Note: the PDK is modified. The flow below ran on IHP SG13G2 with a modified .lib file, in which the cells' delays, pin capacitances and power were randomly rescaled. The results are therefore not those of the original IHP SG13G2. The other PDK files (.lef, .gds, wire RC) are unchanged.

$ cat config.mk
export PLATFORM = ihp-sg13g2
export DESIGN_NAME = mse_result_packer_flat
export DESIGN_NICKNAME = d
export VERILOG_FILES = /design/src/rtl/mse_pkg.sv /design/src/rtl/mse_result_packer_if.sv /design/src/rtl/result_fifo.sv /design/src/rtl/mse_result_packer.sv /design/src/flat_wrapper.sv
export SDC_FILE = /design/constraint.sdc
export NUM_CORES = 1
export LEC_CHECK = 0
export BUFFER_PORTS_ARGS = -buffer_cell sg13g2_buf_2
export CAP_MARGIN = 20
export CORE_AREA = 30 30 295 298
export DETAILED_ROUTE_END_ITERATION = 10
export DIE_AREA = 0 0 325 328
export HOLD_SLACK_MARGIN = 0.12
export LIB_FILES = /design/modified/sg13g2_stdcell_typ_1p20V_25C.lib
export PLACE_DENSITY = 0.69
export SETUP_SLACK_MARGIN = 0.15
export SLEW_MARGIN = 10
export SYNTH_ARGS = -nofsm -noshare
export SYNTH_HDL_FRONTEND = slang
export SYNTH_SLANG_ARGS = --single-unit
$ cat constraint.sdc
create_clock -name clk -period 1.1 [get_ports clk]
set_clock_uncertainty 0.1 [all_clocks]
set_input_delay 0.055 -clock clk [delete_from_list [all_inputs] [get_ports clk]]
set_output_delay 0.055 -clock clk [all_outputs]
set_load 0.02 [all_outputs]
$ cat src/rtl/mse_pkg.sv
// Shared types and constants for the MSE result packer: FSM state encoding,
// frame length and the default frame header byte.
package mse_pkg;

  typedef enum logic [2:0] {
    IDLE = 3'd0,
    HDR  = 3'd1,
    SEQ  = 3'd2,
    DATA = 3'd3,
    CSUM = 3'd4
  } state_e;

  localparam int FRAME_BYTES = 11;

  localparam logic [7:0] HEADER_DEFAULT = 8'hA5;

  // Running frame checksum: XOR of SEQ and every payload byte.
  function automatic logic [7:0] csum_step(input logic [7:0] acc, input logic [7:0] b);
    return acc ^ b;
  endfunction

endpackage

$ cat src/rtl/mse_result_packer_if.sv
// Result strobe from the collector and the byte stream toward the host,
// bundled together. The master side is the packer itself.
interface mse_result_packer_if;

  logic [63:0] res_in;
  logic        res_valid;
  logic [7:0]  tx_data;
  logic        tx_valid;
  logic        tx_ready;

  modport master (
    input  res_in,
    input  res_valid,
    output tx_data,
    output tx_valid,
    input  tx_ready
  );

  modport slave (
    output res_in,
    output res_valid,
    input  tx_data,
    input  tx_valid,
    output tx_ready
  );

endinterface

$ cat src/rtl/result_fifo.sv
// Single-clock first-word-fall-through FIFO. A push while full is accepted
// only when a pop happens in the same cycle; otherwise it is refused and the
// caller decides what to do about the lost word.
module result_fifo
  import mse_pkg::*;
#(
  parameter int DATA_W = 64,
  parameter int DEPTH  = 4
) (
  input  logic                     clk,
  input  logic                     rstn,
  input  logic                     push,
  input  logic                     pop,
  input  logic [DATA_W-1:0]        din,
  output logic [DATA_W-1:0]        dout,
  output logic                     full,
  output logic                     empty,
  output logic [$clog2(DEPTH):0]   level
);

  localparam int AW = $clog2(DEPTH);

  logic [DATA_W-1:0] mem_q [DEPTH];
  logic [AW-1:0]     wr_ptr_q, wr_ptr_d;
  logic [AW-1:0]     rd_ptr_q, rd_ptr_d;
  logic [AW:0]       count_q, count_d;
  logic              do_push_s, do_pop_s;

  assign full  = (count_q == (AW+1)'(DEPTH));
  assign empty = (count_q == (AW+1)'(0));
  assign level = count_q;
  assign dout  = mem_q[rd_ptr_q];

  // Decide which operations really happen and the next pointer/count values.
  always_comb begin
    do_pop_s  = pop && !empty;
    do_push_s = push && (!full || do_pop_s);
    wr_ptr_d  = wr_ptr_q;
    rd_ptr_d  = rd_ptr_q;
    count_d   = count_q;
    if (do_push_s) begin
      wr_ptr_d = wr_ptr_q + AW'(1);
    end else begin
      wr_ptr_d = wr_ptr_q;
    end
    if (do_pop_s) begin
      rd_ptr_d = rd_ptr_q + AW'(1);
    end else begin
      rd_ptr_d = rd_ptr_q;
    end
    case ({do_push_s, do_pop_s})
      2'b10:   count_d = count_q + (AW+1)'(1);
      2'b01:   count_d = count_q - (AW+1)'(1);
      default: count_d = count_q;
    endcase
  end

  // Pointer and occupancy registers.
  always_ff @(posedge clk) begin
    if (!rstn) begin
      wr_ptr_q <= '0;
      rd_ptr_q <= '0;
      count_q  <= '0;
    end else begin
      wr_ptr_q <= wr_ptr_d;
      rd_ptr_q <= rd_ptr_d;
      count_q  <= count_d;
    end
  end

  // Storage array; contents are don't-care until written, so no reset.
  always_ff @(posedge clk) begin
    if (do_push_s) begin
      mem_q[wr_ptr_q] <= din;
    end
  end

endmodule

$ cat src/rtl/mse_result_packer.sv
// Buffers 64-bit MSE results and serialises each one as an 11-byte frame:
// HEADER, SEQ, D7..D0 (MSB first), CSUM. The frame register shifts left one
// byte per payload handshake so the next byte is always in its top byte.
module mse_result_packer
  import mse_pkg::*;
#(
  parameter int         DEPTH  = 4,
  parameter logic [7:0] HEADER = HEADER_DEFAULT
) (
  input  logic                   clk,
  input  logic                   rstn,
  mse_result_packer_if.master    bus,
  output logic [$clog2(DEPTH):0] fifo_level,
  output logic                   busy,
  output logic                   overflow
);

  state_e      state_q, state_d;
  logic [7:0]  tx_data_q, tx_data_d;
  logic        tx_valid_q, tx_valid_d;
  logic [63:0] frame_q, frame_d;
  logic [2:0]  cnt_q, cnt_d;
  logic [7:0]  id_q, id_d;
  logic [7:0]  seq_q, seq_d;
  logic [7:0]  csum_q, csum_d;
  logic        overflow_q, overflow_d;

  logic        pop_s;
  logic        hs_s;
  logic        fifo_full_s;
  logic        fifo_empty_s;
  logic [63:0] fifo_dout_s;

  result_fifo #(
    .DATA_W (64),
    .DEPTH  (DEPTH)
  ) u_fifo (
    .clk   (clk),
    .rstn  (rstn),
    .push  (bus.res_valid),
    .pop   (pop_s),
    .din   (bus.res_in),
    .dout  (fifo_dout_s),
    .full  (fifo_full_s),
    .empty (fifo_empty_s),
    .level (fifo_level)
  );

  assign hs_s         = tx_valid_q && bus.tx_ready;
  assign bus.tx_data  = tx_data_q;
  assign bus.tx_valid = tx_valid_q;
  assign busy         = (state_q != IDLE);
  assign overflow     = overflow_q;

  // Sticky drop flag: a strobe while full with no simultaneous pop is lost.
  always_comb begin
    overflow_d = overflow_q;
    if (bus.res_valid && fifo_full_s && !pop_s) begin
      overflow_d = 1'b1;
    end else begin
      overflow_d = overflow_q;
    end
  end

  // Frame FSM: next state, next output byte and checksum accumulation.
  always_comb begin
    state_d    = state_q;
    tx_data_d  = tx_data_q;
    tx_valid_d = tx_valid_q;
    frame_d    = frame_q;
    cnt_d      = cnt_q;
    id_d       = id_q;
    seq_d      = seq_q;
    csum_d     = csum_q;
    pop_s      = 1'b0;
    case (state_q)
      IDLE: begin
        if (!fifo_empty_s) begin
          pop_s      = 1'b1;
          frame_d    = fifo_dout_s;
          seq_d      = id_q;
          id_d       = id_q + 8'd1;
          csum_d     = 8'h00;
          tx_data_d  = HEADER;
          tx_valid_d = 1'b1;
          state_d    = HDR;
        end else begin
          tx_valid_d = 1'b0;
        end
      end
      HDR: begin
        if (hs_s) begin
          tx_data_d = seq_q;
          csum_d    = csum_step(csum_q, seq_q);
          state_d   = SEQ;
        end else begin
          state_d = HDR;
        end
      end
      SEQ: begin
        if (hs_s) begin
          tx_data_d = frame_q[63:56];
          csum_d    = csum_step(csum_q, frame_q[63:56]);
          frame_d   = {frame_q[55:0], 8'h00};
          cnt_d     = 3'd0;
          state_d   = DATA;
        end else begin
          state_d = SEQ;
        end
      end
      DATA: begin
        if (hs_s) begin
          if (cnt_q == 3'd7) begin
            // csum_q already includes D0, which was folded in when loaded.
            tx_data_d = csum_q;
            state_d   = CSUM;
          end else begin
            tx_data_d = frame_q[63:56];
            csum_d    = csum_step(csum_q, frame_q[63:56]);
            frame_d   = {frame_q[55:0], 8'h00};
            cnt_d     = cnt_q + 3'd1;
          end
        end else begin
          state_d = DATA;
        end
      end
      CSUM: begin
        if (hs_s) begin
          tx_data_d  = 8'h00;
          tx_valid_d = 1'b0;
          state_d    = IDLE;
        end else begin
          state_d = CSUM;
        end
      end
      default: begin
        tx_data_d  = 8'h00;
        tx_valid_d = 1'b0;
        state_d    = IDLE;
      end
    endcase
  end

  // State, output and frame bookkeeping registers.
  always_ff @(posedge clk) begin
    if (!rstn) begin
      state_q    <= IDLE;
      tx_data_q  <= 8'h00;
      tx_valid_q <= 1'b0;
      frame_q    <= 64'h0;
      cnt_q      <= 3'd0;
      id_q       <= 8'h00;
      seq_q      <= 8'h00;
      csum_q     <= 8'h00;
      overflow_q <= 1'b0;
    end else begin
      state_q    <= state_d;
      tx_data_q  <= tx_data_d;
      tx_valid_q <= tx_valid_d;
      frame_q    <= frame_d;
      cnt_q      <= cnt_d;
      id_q       <= id_d;
      seq_q      <= seq_d;
      csum_q     <= csum_d;
      overflow_q <= overflow_d;
    end
  end

endmodule

$ cat src/flat_wrapper.sv
// flat-port wrapper written by rule: the top's interface ports become plain ports
module mse_result_packer_flat import mse_pkg::*;
#(
  parameter int         DEPTH  = 4,
  parameter logic [7:0] HEADER = HEADER_DEFAULT
)
  (clk, rstn, fifo_level, busy, overflow, bus_res_in, bus_res_valid, bus_tx_data, bus_tx_valid, bus_tx_ready);
  mse_result_packer_if bus_i ();
  input  logic clk;
  input  logic rstn;
  output logic [$clog2(DEPTH):0] fifo_level;
  output logic busy;
  output logic overflow;
  input wire logic [$bits(bus_i.res_in)-1:0] bus_res_in;
  input wire logic [$bits(bus_i.res_valid)-1:0] bus_res_valid;
  output wire logic [$bits(bus_i.tx_data)-1:0] bus_tx_data;
  output wire logic [$bits(bus_i.tx_valid)-1:0] bus_tx_valid;
  input wire logic [$bits(bus_i.tx_ready)-1:0] bus_tx_ready;
  assign bus_i.res_in = bus_res_in;
  assign bus_i.res_valid = bus_res_valid;
  assign bus_tx_data = bus_i.tx_data;
  assign bus_tx_valid = bus_i.tx_valid;
  assign bus_i.tx_ready = bus_tx_ready;
  mse_result_packer #(.DEPTH(DEPTH), .HEADER(HEADER)) u_core (.clk(clk), .rstn(rstn), .bus(bus_i), .fifo_level(fifo_level), .busy(busy), .overflow(overflow));
endmodule
$ cat ihp-sg13g2_excerpts/config.mk
# Some lines of ihp-sg13g2/config.mk
# The design's config.mk overrides what is set with ?=.
export DONT_USE_CELLS += \
sg13g2_lgcp_1 \
sg13g2_sighold \
sg13g2_slgcp_1 \
sg13g2_dfrbp_2
export MIN_ROUTING_LAYER    ?= Metal2
export MAX_ROUTING_LAYER    ?= Metal5
$ cat ihp-sg13g2_excerpts/tech.lef
# Some lines of ihp-sg13g2/lef/sg13g2_tech.lef
LAYER Metal1
  TYPE ROUTING ;
  DIRECTION HORIZONTAL ;
  PITCH 0.42 ;
  WIDTH 0.16 ;
END Metal1
LAYER Metal2
  TYPE ROUTING ;
  DIRECTION VERTICAL ;
  PITCH 0.48 ;
  WIDTH 0.20 ;
END Metal2
LAYER Metal3
  TYPE ROUTING ;
  DIRECTION HORIZONTAL ;
  PITCH 0.42 ;
  WIDTH 0.20 ;
END Metal3
LAYER Metal4
  TYPE ROUTING ;
  DIRECTION VERTICAL ;
  PITCH 0.48 ;
  WIDTH 0.20 ;
END Metal4
LAYER Metal5
  TYPE ROUTING ;
  DIRECTION HORIZONTAL ;
  PITCH 0.42 ;
  WIDTH 0.20 ;
END Metal5
# Some lines of ihp-sg13g2/lef/sg13g2_stdcell.lef
SITE CoreSite
  CLASS CORE ;
  SIZE 0.48 BY 3.78 ;
END CoreSite
$ cat ihp-sg13g2_excerpts/setRC.tcl
# Some lines of ihp-sg13g2/setRC.tcl
# kohm/um and pF/um, for estimates until the routed wires are extracted.
set_layer_rc -layer Metal2 -resistance 2.53519E-03 -capacitance 1.69121E-04
set_layer_rc -layer Metal3 -resistance 1.54329E-03 -capacitance 1.82832E-04
set_layer_rc -layer Metal4 -resistance 6.31424E-04 -capacitance 1.66454E-04
set_layer_rc -layer Metal5 -resistance 6.84051E-04 -capacitance 8.57431E-05
set_wire_rc -signal -resistance 2.07259E-03 -capacitance 1.73072E-04
set_wire_rc -clock -resistance 2.48603E-03 -capacitance 1.44812E-04
$ cat ihp-sg13g2_excerpts/modified/cells.lib
/* modified .lib (not the original values) */
/* Excerpt of the modified library that the flow read. Cells: for some kinds of gate, the type with
   the most instances after synthesis. It also covers part of the worst setup path after synthesis.
   Delay tables are given for some arcs of that path, cut to the rows and columns near its slews and
   loads. Of an arc's conditions, only those that set its delay on the path are kept. Further tables
   are examples, with their first few index points only. Everything else is left out. */
/* /design/modified/sg13g2_stdcell_typ_1p20V_25C.lib (modified) */
library (sg13g2_stdcell_typ_1p20V_25C) {
  delay_model : table_lookup;
  capacitive_load_unit (1,pf);
  leakage_power_unit : "1pW";
  time_unit : "1ns";
  voltage_unit : "1V";
  nom_voltage : 1.2;
  power_lut_template (POWER_7x7ds1) {
    variable_1 : input_transition_time;
    variable_2 : total_output_net_capacitance;
  }
  lu_table_template (TIMING_DELAY_7x7ds1) {
    variable_1 : input_net_transition;
    variable_2 : total_output_net_capacitance;
  }
  power_lut_template (passive_POWER_7x1ds1) {
    variable_1 : input_transition_time;
  }
  cell (sg13g2_a21oi_1) {
    area : 9.072;
    cell_leakage_power : 104.174;
    pin (Y) {
      direction : "output";
      function : "!((A1*A2)+B1)";
      timing () {
        related_pin : "A1";
        timing_sense : negative_unate;
        timing_type : combinational;
        cell_rise (TIMING_DELAY_7x7ds1) {
          index_1 ("0.0186, 0.0966");
          index_2 ("0.001, 0.0234, 0.039");
          values ( \
            "0.0351826, 0.134027, 0.201552", \
            "0.0544859, 0.158371, 0.226214" \
          );
        }
      }
      internal_power () {
        related_pin : "B1";
        rise_power (POWER_7x7ds1) {
          index_1 ("0.0186, 0.0966");
          index_2 ("0.001, 0.0234");
          values ( \
            "0.00194021, 0.00232732", \
            "0.00188878, 0.00211201" \
          );
        }
      }
    }
    pin (A1) {
      direction : "input";
      capacitance : 0.00274267;
      rise_capacitance : 0.00271719;
      fall_capacitance : 0.00276815;
    }
    pin (A2) {
      direction : "input";
      capacitance : 0.00277504;
      rise_capacitance : 0.0028172;
      fall_capacitance : 0.00273288;
    }
    pin (B1) {
      direction : "input";
      capacitance : 0.00261924;
      rise_capacitance : 0.00268341;
      fall_capacitance : 0.00255509;
    }
  }
  cell (sg13g2_and2_1) {
    area : 9.072;
    cell_leakage_power : 75.6855;
    pin (X) {
      direction : "output";
      function : "(A*B)";
      timing () {
        related_pin : "B";
        timing_sense : positive_unate;
        timing_type : combinational;
        cell_rise (TIMING_DELAY_7x7ds1) {
          index_1 ("0.0186, 0.0966");
          index_2 ("0.001, 0.0234, 0.039");
          values ( \
            "0.0488964, 0.0963978, 0.126475", \
            "0.0702296, 0.118276, 0.148391" \
          );
        }
      }
    }
    pin (A) {
      direction : "input";
      capacitance : 0.00205947;
      rise_capacitance : 0.00206094;
      fall_capacitance : 0.002058;
    }
    pin (B) {
      direction : "input";
      capacitance : 0.00205426;
      rise_capacitance : 0.0020975;
      fall_capacitance : 0.00201102;
    }
  }
  cell (sg13g2_buf_1) {
    area : 7.2576;
    cell_leakage_power : 105.904;
    pin (X) {
      direction : "output";
      function : "A";
    }
    pin (A) {
      direction : "input";
      capacitance : 0.00258026;
      rise_capacitance : 0.00261371;
      fall_capacitance : 0.00254682;
    }
  }
  cell (sg13g2_buf_16) {
    area : 45.36;
    pin (X) {
      direction : "output";
      function : "A";
      timing () {
        related_pin : "A";
        timing_sense : positive_unate;
        timing_type : combinational;
        cell_fall (TIMING_DELAY_7x7ds1) {
          index_1 ("0.0186, 0.0966");
          index_2 ("0.001, 0.3744");
          values ( \
            "0.0448173, 0.0919876", \
            "0.0711115, 0.1192" \
          );
        }
      }
    }
    pin (A) {
      direction : "input";
      capacitance : 0.0194369;
      rise_capacitance : 0.0197628;
      fall_capacitance : 0.019111;
    }
  }
  cell (sg13g2_buf_4) {
    area : 14.5152;
    pin (X) {
      direction : "output";
      function : "A";
      timing () {
        related_pin : "A";
        timing_sense : positive_unate;
        timing_type : combinational;
        cell_fall (TIMING_DELAY_7x7ds1) {
          index_1 ("0.0186, 0.0966, 0.174");
          index_2 ("0.001, 0.0936, 0.156");
          values ( \
            "0.0443357, 0.0899187, 0.115062", \
            "0.07089, 0.117189, 0.142444", \
            "0.0884127, 0.136193, 0.161425" \
          );
        }
      }
    }
    pin (A) {
      direction : "input";
      capacitance : 0.00422045;
      rise_capacitance : 0.00439949;
      fall_capacitance : 0.00404143;
    }
  }
  cell (sg13g2_dfrbpq_1) {
    area : 48.9888;
    cell_leakage_power : 331.835;
    pin (Q) {
      direction : "output";
      function : "IQ";
      timing () {
        related_pin : "CLK";
        timing_sense : non_unate;
        timing_type : rising_edge;
        cell_fall (TIMING_DELAY_7x7ds1) {
          index_1 ("0.0186, 0.0966");
          index_2 ("0.001, 0.0234, 0.039");
          values ( \
            "0.123428, 0.167294, 0.194985", \
            "0.153515, 0.197482, 0.225282" \
          );
        }
      }
    }
    pin (CLK) {
      direction : "input";
      capacitance : 0.00235423;
      rise_capacitance : 0.00252395;
      fall_capacitance : 0.00215622;
      internal_power () {
        rise_power (passive_POWER_7x1ds1) {
          index_1 ("0.0186, 0.0966");
          values ( \
            "0.00961072, 0.00927463" \
          );
        }
      }
    }
    pin (D) {
      direction : "input";
      capacitance : 0.00120668;
      rise_capacitance : 0.0011981;
      fall_capacitance : 0.00121526;
    }
    pin (RESET_B) {
      direction : "input";
      capacitance : 0.00432366;
      rise_capacitance : 0.0043321;
      fall_capacitance : 0.00431662;
    }
    ff (IQ,IQN) {
      clear : "RESET_B'";
      clocked_on : "CLK";
      next_state : "D";
    }
  }
  cell (sg13g2_inv_1) {
    area : 5.4432;
    cell_leakage_power : 48.5125;
    pin (Y) {
      direction : "output";
      function : "!(A)";
      timing () {
        related_pin : "A";
        timing_sense : negative_unate;
        timing_type : combinational;
        cell_rise (TIMING_DELAY_7x7ds1) {
          index_1 ("0.0186, 0.0966, 0.174");
          index_2 ("0.001, 0.0234, 0.039");
          values ( \
            "0.0125445, 0.0517871, 0.0781636", \
            "0.0242984, 0.0777012, 0.105129", \
            "0.0301702, 0.0982283, 0.128855" \
          );
        }
      }
    }
    pin (A) {
      direction : "input";
      capacitance : 0.0031542;
      rise_capacitance : 0.00321112;
      fall_capacitance : 0.00309728;
    }
  }
  cell (sg13g2_mux2_1) {
    area : 18.144;
    cell_leakage_power : 137.95;
    pin (X) {
      direction : "output";
      function : "(!S*A0)+(S*A1)";
      timing () {
        related_pin : "S";
        timing_sense : negative_unate;
        timing_type : combinational;
        when : "(A0 * !A1)";
        cell_rise (TIMING_DELAY_7x7ds1) {
          index_1 ("0.0186, 0.0966");
          index_2 ("0.001, 0.0234, 0.039");
          values ( \
            "0.0774265, 0.123819, 0.153086", \
            "0.0997382, 0.1462, 0.175477" \
          );
        }
      }
      internal_power () {
        related_pin : "S";
        rise_power (POWER_7x7ds1) {
          index_1 ("0.0186, 0.0966, 0.174");
          index_2 ("0.001, 0.0234");
          values ( \
            "0.0056276, 0.00586357", \
            "0.00557097, 0.00579497", \
            "0.00555162, 0.00573173" \
          );
        }
      }
    }
    pin (A0) {
      direction : "input";
      capacitance : 0.00264152;
      rise_capacitance : 0.00268186;
      fall_capacitance : 0.00260118;
    }
    pin (A1) {
      direction : "input";
      capacitance : 0.00274038;
      rise_capacitance : 0.00278056;
      fall_capacitance : 0.0027002;
    }
    pin (S) {
      direction : "input";
      capacitance : 0.00479779;
      rise_capacitance : 0.00484176;
      fall_capacitance : 0.00475383;
    }
  }
  cell (sg13g2_nand3_1) {
    area : 9.072;
    cell_leakage_power : 66.2604;
    pin (Y) {
      direction : "output";
      function : "!(A*B*C)";
    }
    pin (A) {
      direction : "input";
      capacitance : 0.00339813;
      rise_capacitance : 0.00344057;
      fall_capacitance : 0.00335568;
    }
    pin (B) {
      direction : "input";
      capacitance : 0.0035512;
      rise_capacitance : 0.00367559;
      fall_capacitance : 0.0034268;
    }
    pin (C) {
      direction : "input";
      capacitance : 0.00351542;
      rise_capacitance : 0.00365829;
      fall_capacitance : 0.00337255;
    }
  }
  cell (sg13g2_nand3b_1) {
    area : 12.7008;
    pin (Y) {
      direction : "output";
      function : "!(!A_N*B*C)";
      timing () {
        related_pin : "C";
        timing_sense : negative_unate;
        timing_type : combinational;
        cell_fall (TIMING_DELAY_7x7ds1) {
          index_1 ("0.0186, 0.0966");
          index_2 ("0.001, 0.0234");
          values ( \
            "0.0343338, 0.111897", \
            "0.0485764, 0.129362" \
          );
        }
      }
    }
    pin (A_N) {
      direction : "input";
      capacitance : 0.00262262;
      rise_capacitance : 0.00265797;
      fall_capacitance : 0.00258726;
    }
    pin (B) {
      direction : "input";
      capacitance : 0.00350825;
      rise_capacitance : 0.00363297;
      fall_capacitance : 0.00338351;
    }
    pin (C) {
      direction : "input";
      capacitance : 0.00352801;
      rise_capacitance : 0.00367116;
      fall_capacitance : 0.00338487;
    }
  }
  cell (sg13g2_nor2_1) {
    area : 7.2576;
    cell_leakage_power : 77.1189;
    pin (Y) {
      direction : "output";
      function : "!(A+B)";
      timing () {
        related_pin : "A";
        timing_sense : negative_unate;
        timing_type : combinational;
        cell_rise (TIMING_DELAY_7x7ds1) {
          index_1 ("0.0186, 0.0966");
          index_2 ("0.001, 0.0234, 0.039");
          values ( \
            "0.0243298, 0.100292, 0.152364", \
            "0.0380541, 0.118343, 0.17059" \
          );
        }
      }
    }
    pin (A) {
      direction : "input";
      capacitance : 0.0026758;
      rise_capacitance : 0.00265072;
      fall_capacitance : 0.00270088;
    }
    pin (B) {
      direction : "input";
      capacitance : 0.00256877;
      rise_capacitance : 0.00263364;
      fall_capacitance : 0.0025039;
    }
  }
  cell (sg13g2_o21ai_1) {
    area : 9.072;
    cell_leakage_power : 115.242;
    pin (Y) {
      direction : "output";
      function : "!((A1+A2)*B1)";
      timing () {
        related_pin : "A1";
        timing_sense : negative_unate;
        timing_type : combinational;
        cell_rise (TIMING_DELAY_7x7ds1) {
          index_1 ("0.0186, 0.0966");
          index_2 ("0.001, 0.0234, 0.039");
          values ( \
            "0.0675099, 0.225863, 0.334294", \
            "0.0963018, 0.258592, 0.367309" \
          );
        }
      }
    }
    pin (A1) {
      direction : "input";
      capacitance : 0.00296696;
      rise_capacitance : 0.00304848;
      fall_capacitance : 0.00288545;
    }
    pin (A2) {
      direction : "input";
      capacitance : 0.00293973;
      rise_capacitance : 0.00310424;
      fall_capacitance : 0.00277522;
    }
    pin (B1) {
      direction : "input";
      capacitance : 0.00282447;
      rise_capacitance : 0.00290367;
      fall_capacitance : 0.00274528;
    }
  }
  cell (sg13g2_or2_1) {
    area : 9.072;
    cell_leakage_power : 117.193;
    pin (X) {
      direction : "output";
      function : "(A+B)";
    }
    pin (A) {
      direction : "input";
      capacitance : 0.00209844;
      rise_capacitance : 0.00209041;
      fall_capacitance : 0.00210646;
    }
    pin (B) {
      direction : "input";
      capacitance : 0.00195255;
      rise_capacitance : 0.00199662;
      fall_capacitance : 0.00190848;
    }
  }
  cell (sg13g2_or3_1) {
    area : 12.7008;
    pin (X) {
      direction : "output";
      function : "(A+B+C)";
      timing () {
        related_pin : "B";
        timing_sense : positive_unate;
        timing_type : combinational;
        cell_fall (TIMING_DELAY_7x7ds1) {
          index_1 ("0.0186, 0.0966");
          index_2 ("0.001, 0.0234, 0.039");
          values ( \
            "0.112734, 0.178723, 0.212021", \
            "0.137519, 0.203744, 0.237401" \
          );
        }
      }
    }
    pin (A) {
      direction : "input";
      capacitance : 0.0022051;
      rise_capacitance : 0.00221409;
      fall_capacitance : 0.00219611;
    }
    pin (B) {
      direction : "input";
      capacitance : 0.00214849;
      rise_capacitance : 0.00217972;
      fall_capacitance : 0.00211725;
    }
    pin (C) {
      direction : "input";
      capacitance : 0.00204262;
      rise_capacitance : 0.00212448;
      fall_capacitance : 0.00196076;
    }
  }
  cell (sg13g2_tiehi) {
    area : 7.2576;
    cell_leakage_power : 30.775;
    pin (L_HI) {
      direction : "output";
      function : "1";
    }
  }
  cell (sg13g2_xor2_1) {
    area : 14.5152;
    cell_leakage_power : 85.0158;
    pin (X) {
      direction : "output";
      function : "(A^B)";
      timing () {
        related_pin : "A";
        timing_sense : non_unate;
        timing_type : combinational;
        cell_rise (TIMING_DELAY_7x7ds1) {
          index_1 ("0.0186, 0.0966, 0.174");
          index_2 ("0.001, 0.0234");
          values ( \
            "0.0334739, 0.10868", \
            "0.0497836, 0.127547", \
            "0.0597645, 0.143429" \
          );
        }
      }
    }
    pin (A) {
      direction : "input";
      capacitance : 0.00586018;
      rise_capacitance : 0.00592992;
      fall_capacitance : 0.00579042;
    }
    pin (B) {
      direction : "input";
      capacitance : 0.00523832;
      rise_capacitance : 0.00532111;
      fall_capacitance : 0.00515554;
    }
  }
}
Results with the modified .lib:
== Use of the excerpt's cells after synthesis ==
{| class="wikitable"
|+ Instances and area
! library cell !! number !! area of all instances (um^2)
|-
| dfrbpq_1 || 369 || 18076.9
|-
| mux2_1 || 264 || 4790.0
|-
| a21oi_1 || 163 || 1478.7
|-
| o21ai_1 || 72 || 653.2
|-
| and2_1 || 62 || 562.5
|-
| buf_1 || 48 || 348.4
|-
| nand3_1 || 37 || 335.7
|-
| nor2_1 || 36 || 261.3
|-
| buf_16 || 13 || 589.7
|-
| xor2_1 || 7 || 101.6
|-
| buf_4 || 5 || 72.6
|-
| or2_1 || 5 || 45.4
|-
| inv_1 || 4 || 21.8
|-
| or3_1 || 3 || 38.1
|-
| nand3b_1 || 2 || 25.4
|-
| tiehi || 1 || 7.3
|-
| other types (14) || 190 || 3733.8
|-
| all cells || 1281 || 31142.2
|}

== Cell delays on the worst setup path before layout ==
OpenSTA, ideal clock, no wires.

* Path kind: reg-to-reg
* Launch clock arrival: 0.0000 ns

{| class="wikitable"
|+ Arcs
! library cell !! timing arc !! edges !! input transition (ns) !! fanout !! load (pF) !! cell delay (ns) !! output arrival (ns)
|-
| dfrbpq_1 || CLK to Q || rise to fall || 0.0000 || 1 || 0.0096 || 0.1331 || 0.1331
|-
| buf_8 || A to X || fall to fall || 0.0313 || 8 || 0.0198 || 0.0538 || 0.1869
|-
| or3_1 || B to X || fall to fall || 0.0166 || 1 || 0.0040 || 0.1211 || 0.3079
|-
| buf_4 || A to X || fall to fall || 0.0329 || 9 || 0.0451 || 0.0710 || 0.3789
|-
| nand3_1 || B to Y || fall to rise || 0.0346 || 5 || 0.0163 || 0.0460 || 0.4250
|-
| and2_1 || B to X || rise to rise || 0.0503 || 1 || 0.0030 || 0.0619 || 0.4869
|-
| buf_2 || A to X || rise to rise || 0.0196 || 3 || 0.0125 || 0.0527 || 0.5396
|-
| nand3b_1 || C to Y || rise to fall || 0.0266 || 1 || 0.0096 || 0.0657 || 0.6053
|-
| buf_8 || A to X || fall to fall || 0.0615 || 10 || 0.1337 || 0.0928 || 0.6980
|-
| buf_16 || A to X || fall to fall || 0.0464 || 10 || 0.0475 || 0.0601 || 0.7582
|-
| mux2_1 || S to X || fall to rise || 0.0183 || 1 || 0.0012 || 0.0777 || 0.8359
|}

* Data arrival time: 0.8359 ns
* Required time: 0.9082 ns
* Slack: 0.0723 ns

Results with the modified .lib:
==> metrics.md <==
| Metric | Value |
|---|---|
| Status | `finished clean` |
| HPWL Detailed | `39.7 mm` |
| Proportion of total power due to net switching | `24.1%` |
| Crit path required time | `1.14 ns` |
| Post-route fraction of the period consumed by the critical path | `91.6%` |
| Family with the most delay on the worst path | `simple AND/OR/NAND/NOR gates` |
| Total CTS buffers | `56` |
| Compound-cell area share of the yosys netlist | `7.24%` |
| Type of the worst setup path | `reg -> reg` |
| Most common flop cell mapped by yosys | `sg13g2_dfrbpq_1` |
| Net switching component of the power | `10400 uW` |
| Commonest cells in the synthesized netlist | `sg13g2_dfrbpq_1 (369), sg13g2_mux2_1 (264), sg13g2_a21oi_1 (163)` |
| Critical-path maximum fanout | `8` |
| Time the final worst path needs with I/O delays and setup | `1.01 ns` |
| Mux share of post-synthesis cell area | `23.2%` |
| Number of inserted diodes | `0` |
| P&R area growth vs syn | `32.1%` |
| Slew margin rel. | `93.8%` |
| Clock-pin slew on the worst setup and hold paths | `0.02 ns` |
| Cells after synthesis | `1281` |
| Worst-skew pair later-pin latency | `0.23 ns` |
| Max stage delay cell, worst path | `sg13g2_or3_1` |
| Worst supply voltage drop on vdd | `30.2 mV` |
| CTS Buffer Depth | `3` |
| Average footprint of a synthesized cell | `24.3 um^2` |
| Number of buffer cells added on primary ports | `81` |
| Vertical die dimension | `328 um` |
| Accumulated negative setup slack | `0 ns` |
| Fill count | `3384` |
| Crit path largest cell delay | `0.14 ns` |
| Top-count cell post-synth | `sg13g2_dfrbpq_1` |
| Post-synthesis sequential area ratio | `58.0%` |
| Worst min path class | `reg -> reg` |
| Effective utilization at floorplan | `44.5%` |
| Antenna violations before repair | `0` |
| Horiz. Die Dim | `325 um` |
| Tap cells | `0` |
| Maximum achievable frequency | `992 MHz` |
| Number of maximum-capacitance violations | `0` |
| Wirelength per Cell | `27.1 um` |
| First-pass iteration count of the detailed router | `4` |
| Placed cell areas | `35000 um^2` |
| Kind of start point of the critical path | `flop` |
| Die Area | `107000 um^2` |
| Number of max-fanout violations in the final report | `0` |
| Library cell with the largest summed area after synthesis | `sg13g2_dfrbpq_1` |
| Wire length of the first global-routing pass | `85.7 mm` |
| Critical Path End Type | `flop` |
| Row count | `70` |
| Metal2 Wirelength | `29.4 mm` |
| Clock tree from TritonCTS | `built` |
| Internal power consumption | `32700 uW` |
| Endpoints failing hold | `0` |
| Vias post-DR | `11.3k` |
| Total congestion overflow after global routing | `0` |
| Remaining design rule violation count | `0` |
| Largest family of logic cells by synthesized area | `multiplexers` |
| Total global routing track utilization | `6.67%` |
| Setup repair after global routing missed its margin | `yes` |
| Pleak | `1.28 uW` |
| Logic pwr share | `23.5%` |
| Synthesis Warnings | `1` |
| CTS root buffer | `sg13g2_buf_8` |
| Starting DRT DRC Count | `467` |
| Area of the mapped netlist | `31100 um^2` |
| Power per Cell Area | `1050 nW/um^2` |
| Final design utilization | `58.8%` |
| Top cells by area in the synthesized netlist | `sg13g2_dfrbpq_1 (58%), sg13g2_mux2_1 (15%), sg13g2_mux4_1 (7.8%)` |
| Buffers plus inverters on the worst setup path | `3` |
| Final-report setup violation count | `0` |
| Synth top area share | `58.0%` |
| Placed Cells incl. Taps | `1802` |
| CTS sink count | `369` |
| Placeable core region | `70000 um^2` |
| Area of all placed cells without fillers | `41100 um^2` |
| Gp weighted congestion | `0.487` |
| Sequential power share | `54.9%` |
| Slew at the pin closest to its max-slew limit | `0.155 ns` |
| Cell breakdown of the critical path | `or3_1 -> nand3_1 -> and2_2 -> nand3_1 -> buf_8 -> buf_4 -> buf_8 -> mux2_1` |
| Post-route antenna net violation count | `0` |
| Area of the multi-input gates | `11600 um^2` |
| Post-route insts no fill | `2022` |
| Synthesized-area fraction occupied by and/or/nand/nor cells | `6.05%` |
| Number of unique standard cell types used by synthesis | `30` |
| Total length of routed wires | `54.8 mm` |
| Part of the power in the clock network | `21.6%` |
| Layout net count | `2089` |
| Synthesis-stage register bit count | `369` |
| Largest net degree at the start of global routing | `9` |
| Via count normalized by instance count | `5.59` |
| XOR/XNOR share of the synthesized area | `0.606%` |
| Via count of the first global-routing pass | `12.5k` |
| Storage cell area | `18100 um^2` |
| Metal4 WL | `564 um` |
| CTS H-tree lvls | `3` |
| Proportion of layout cells with a drive suffix above 1 | `14.2%` |
| Worst EP arrival | `1.05 ns` |
| Fin. max-slew vios | `0` |
| Metal3 wire len | `24.9 mm` |
| IO Pins | `82` |
==> stage by stage <==
step	power [uW]	hold WS, ns	worst slack [ns]
5_1_grt	45100	0.120	0.0265
3_5_place_dp	32600	0.105	-0.0815
6_report	43000	0.123	0.0919
2_1_floorplan	29300	0.0453	0.0791
3_3_place_gp	32200	0.103	0.0198
4_1_cts	42800	-0.0596	0.104
==> routing by layer <==
metal,vias to the layer above,GRT usage [%],part of all wire [%]
Metal1,6113,-,-
Metal2,5081,16.1,54
Metal3,107,11.1,45
Metal4,0,0,1.0
Metal5,-,0,0
==> registers in the layout (all words and copies together), names as in the netlist, named ones only <==
signal,flops
u_core.u_fifo.rd_ptr_q,2
u_core.csum_q,8
u_core.seq_q,8
u_core.bus.tx_data,8
u_core.u_fifo.wr_ptr_q,2
u_core.state_q,3
u_core.id_q,8
u_core.u_fifo.mem_q,256
u_core.bus.tx_valid,1
u_core.cnt_q,3
u_core.u_fifo.level,3
u_core.overflow,1
u_core.frame_q,64
==> worst register-to-register path: cells and delay by family, from the launching register on <==
kind | cells | stage delay (ns)
buf+inv | 3 | 0.23
mux | 1 | 0.09
simple gates | 4 | 0.38
flops | 1 | 0.13
==> cell families after synthesis <==
family                    count (synthesis)
muxes                                   328
DFF                                     369
and+or+nand+nor                         216
AOI/OAI and AO/OA                       245
xor gates and xnor gates                 13
other                                     1
buffers and inverters                   109
==> cells in the final DEF, fill, tap and decap left out, drive strengths merged, types with 5 or more instances in the layout <==
cell / n
nand2b: 22
dlygate4sd3: 129
nand2: 31
dfrbpq: 369
and2: 62
nand3: 37
or2: 5
nor2: 36
xor2: 7
nor3: 5
nor2b: 7
tiehi: 369
buf: 348
o21ai: 72
mux2: 264
xnor2: 6
a21oi: 163
mux4: 64
a22oi: 5
inv: 5
==> final cells by class <==
cell class                      count  share of cell area (%)
Clock buffer                       58                    5.83
Clock inverter                      1                  0.0265
Multi-Input combinational cell    802                    28.2
Inverter                            4                  0.0573
Timing Repair Buffer              419                    15.4
Tie cell                          369                    6.51
Sequential cell                   369                    43.9
==> power groups by stage <==
stage / registers, uW / logic, uW / clock network [uW]
3_5_place_dp: 23700 / 8830 / 0
5_1_grt: 24000 / 11200 / 9890
6_report: 23600 / 10100 / 9310
4_1_cts: 23700 / 9720 / 9420
2_1_floorplan: 23000 / 6270 / 0
3_3_place_gp: 23600 / 8650 / 0
==> path summary, 6_finish.rpt <==
check,slack (ns),end,from,cells past startpoint
setup reg to reg,0.09,u_core.u_fifo.mem_q[3][9],u_core.state_q[0],8
hold / removal,0.12,u_core.u_fifo.rd_ptr_q[1],u_core.u_fifo.rd_ptr_q[1],2
hold reg to reg,0.12,u_core.u_fifo.rd_ptr_q[1],u_core.u_fifo.rd_ptr_q[1],2
setup / recovery,0.09,u_core.u_fifo.mem_q[3][9],u_core.state_q[0],8
==> timing repair <==
action / in CTS / in global routing
resized for setup: 89 / 77
setup buffers: 18 / 14
hold endpoints to repair: 348 / 29
setup endpoints to repair: 314 / 349
pin swaps: 10 / 8
hold buffers: 128 / 1
Power figures use the tool's default switching activity.
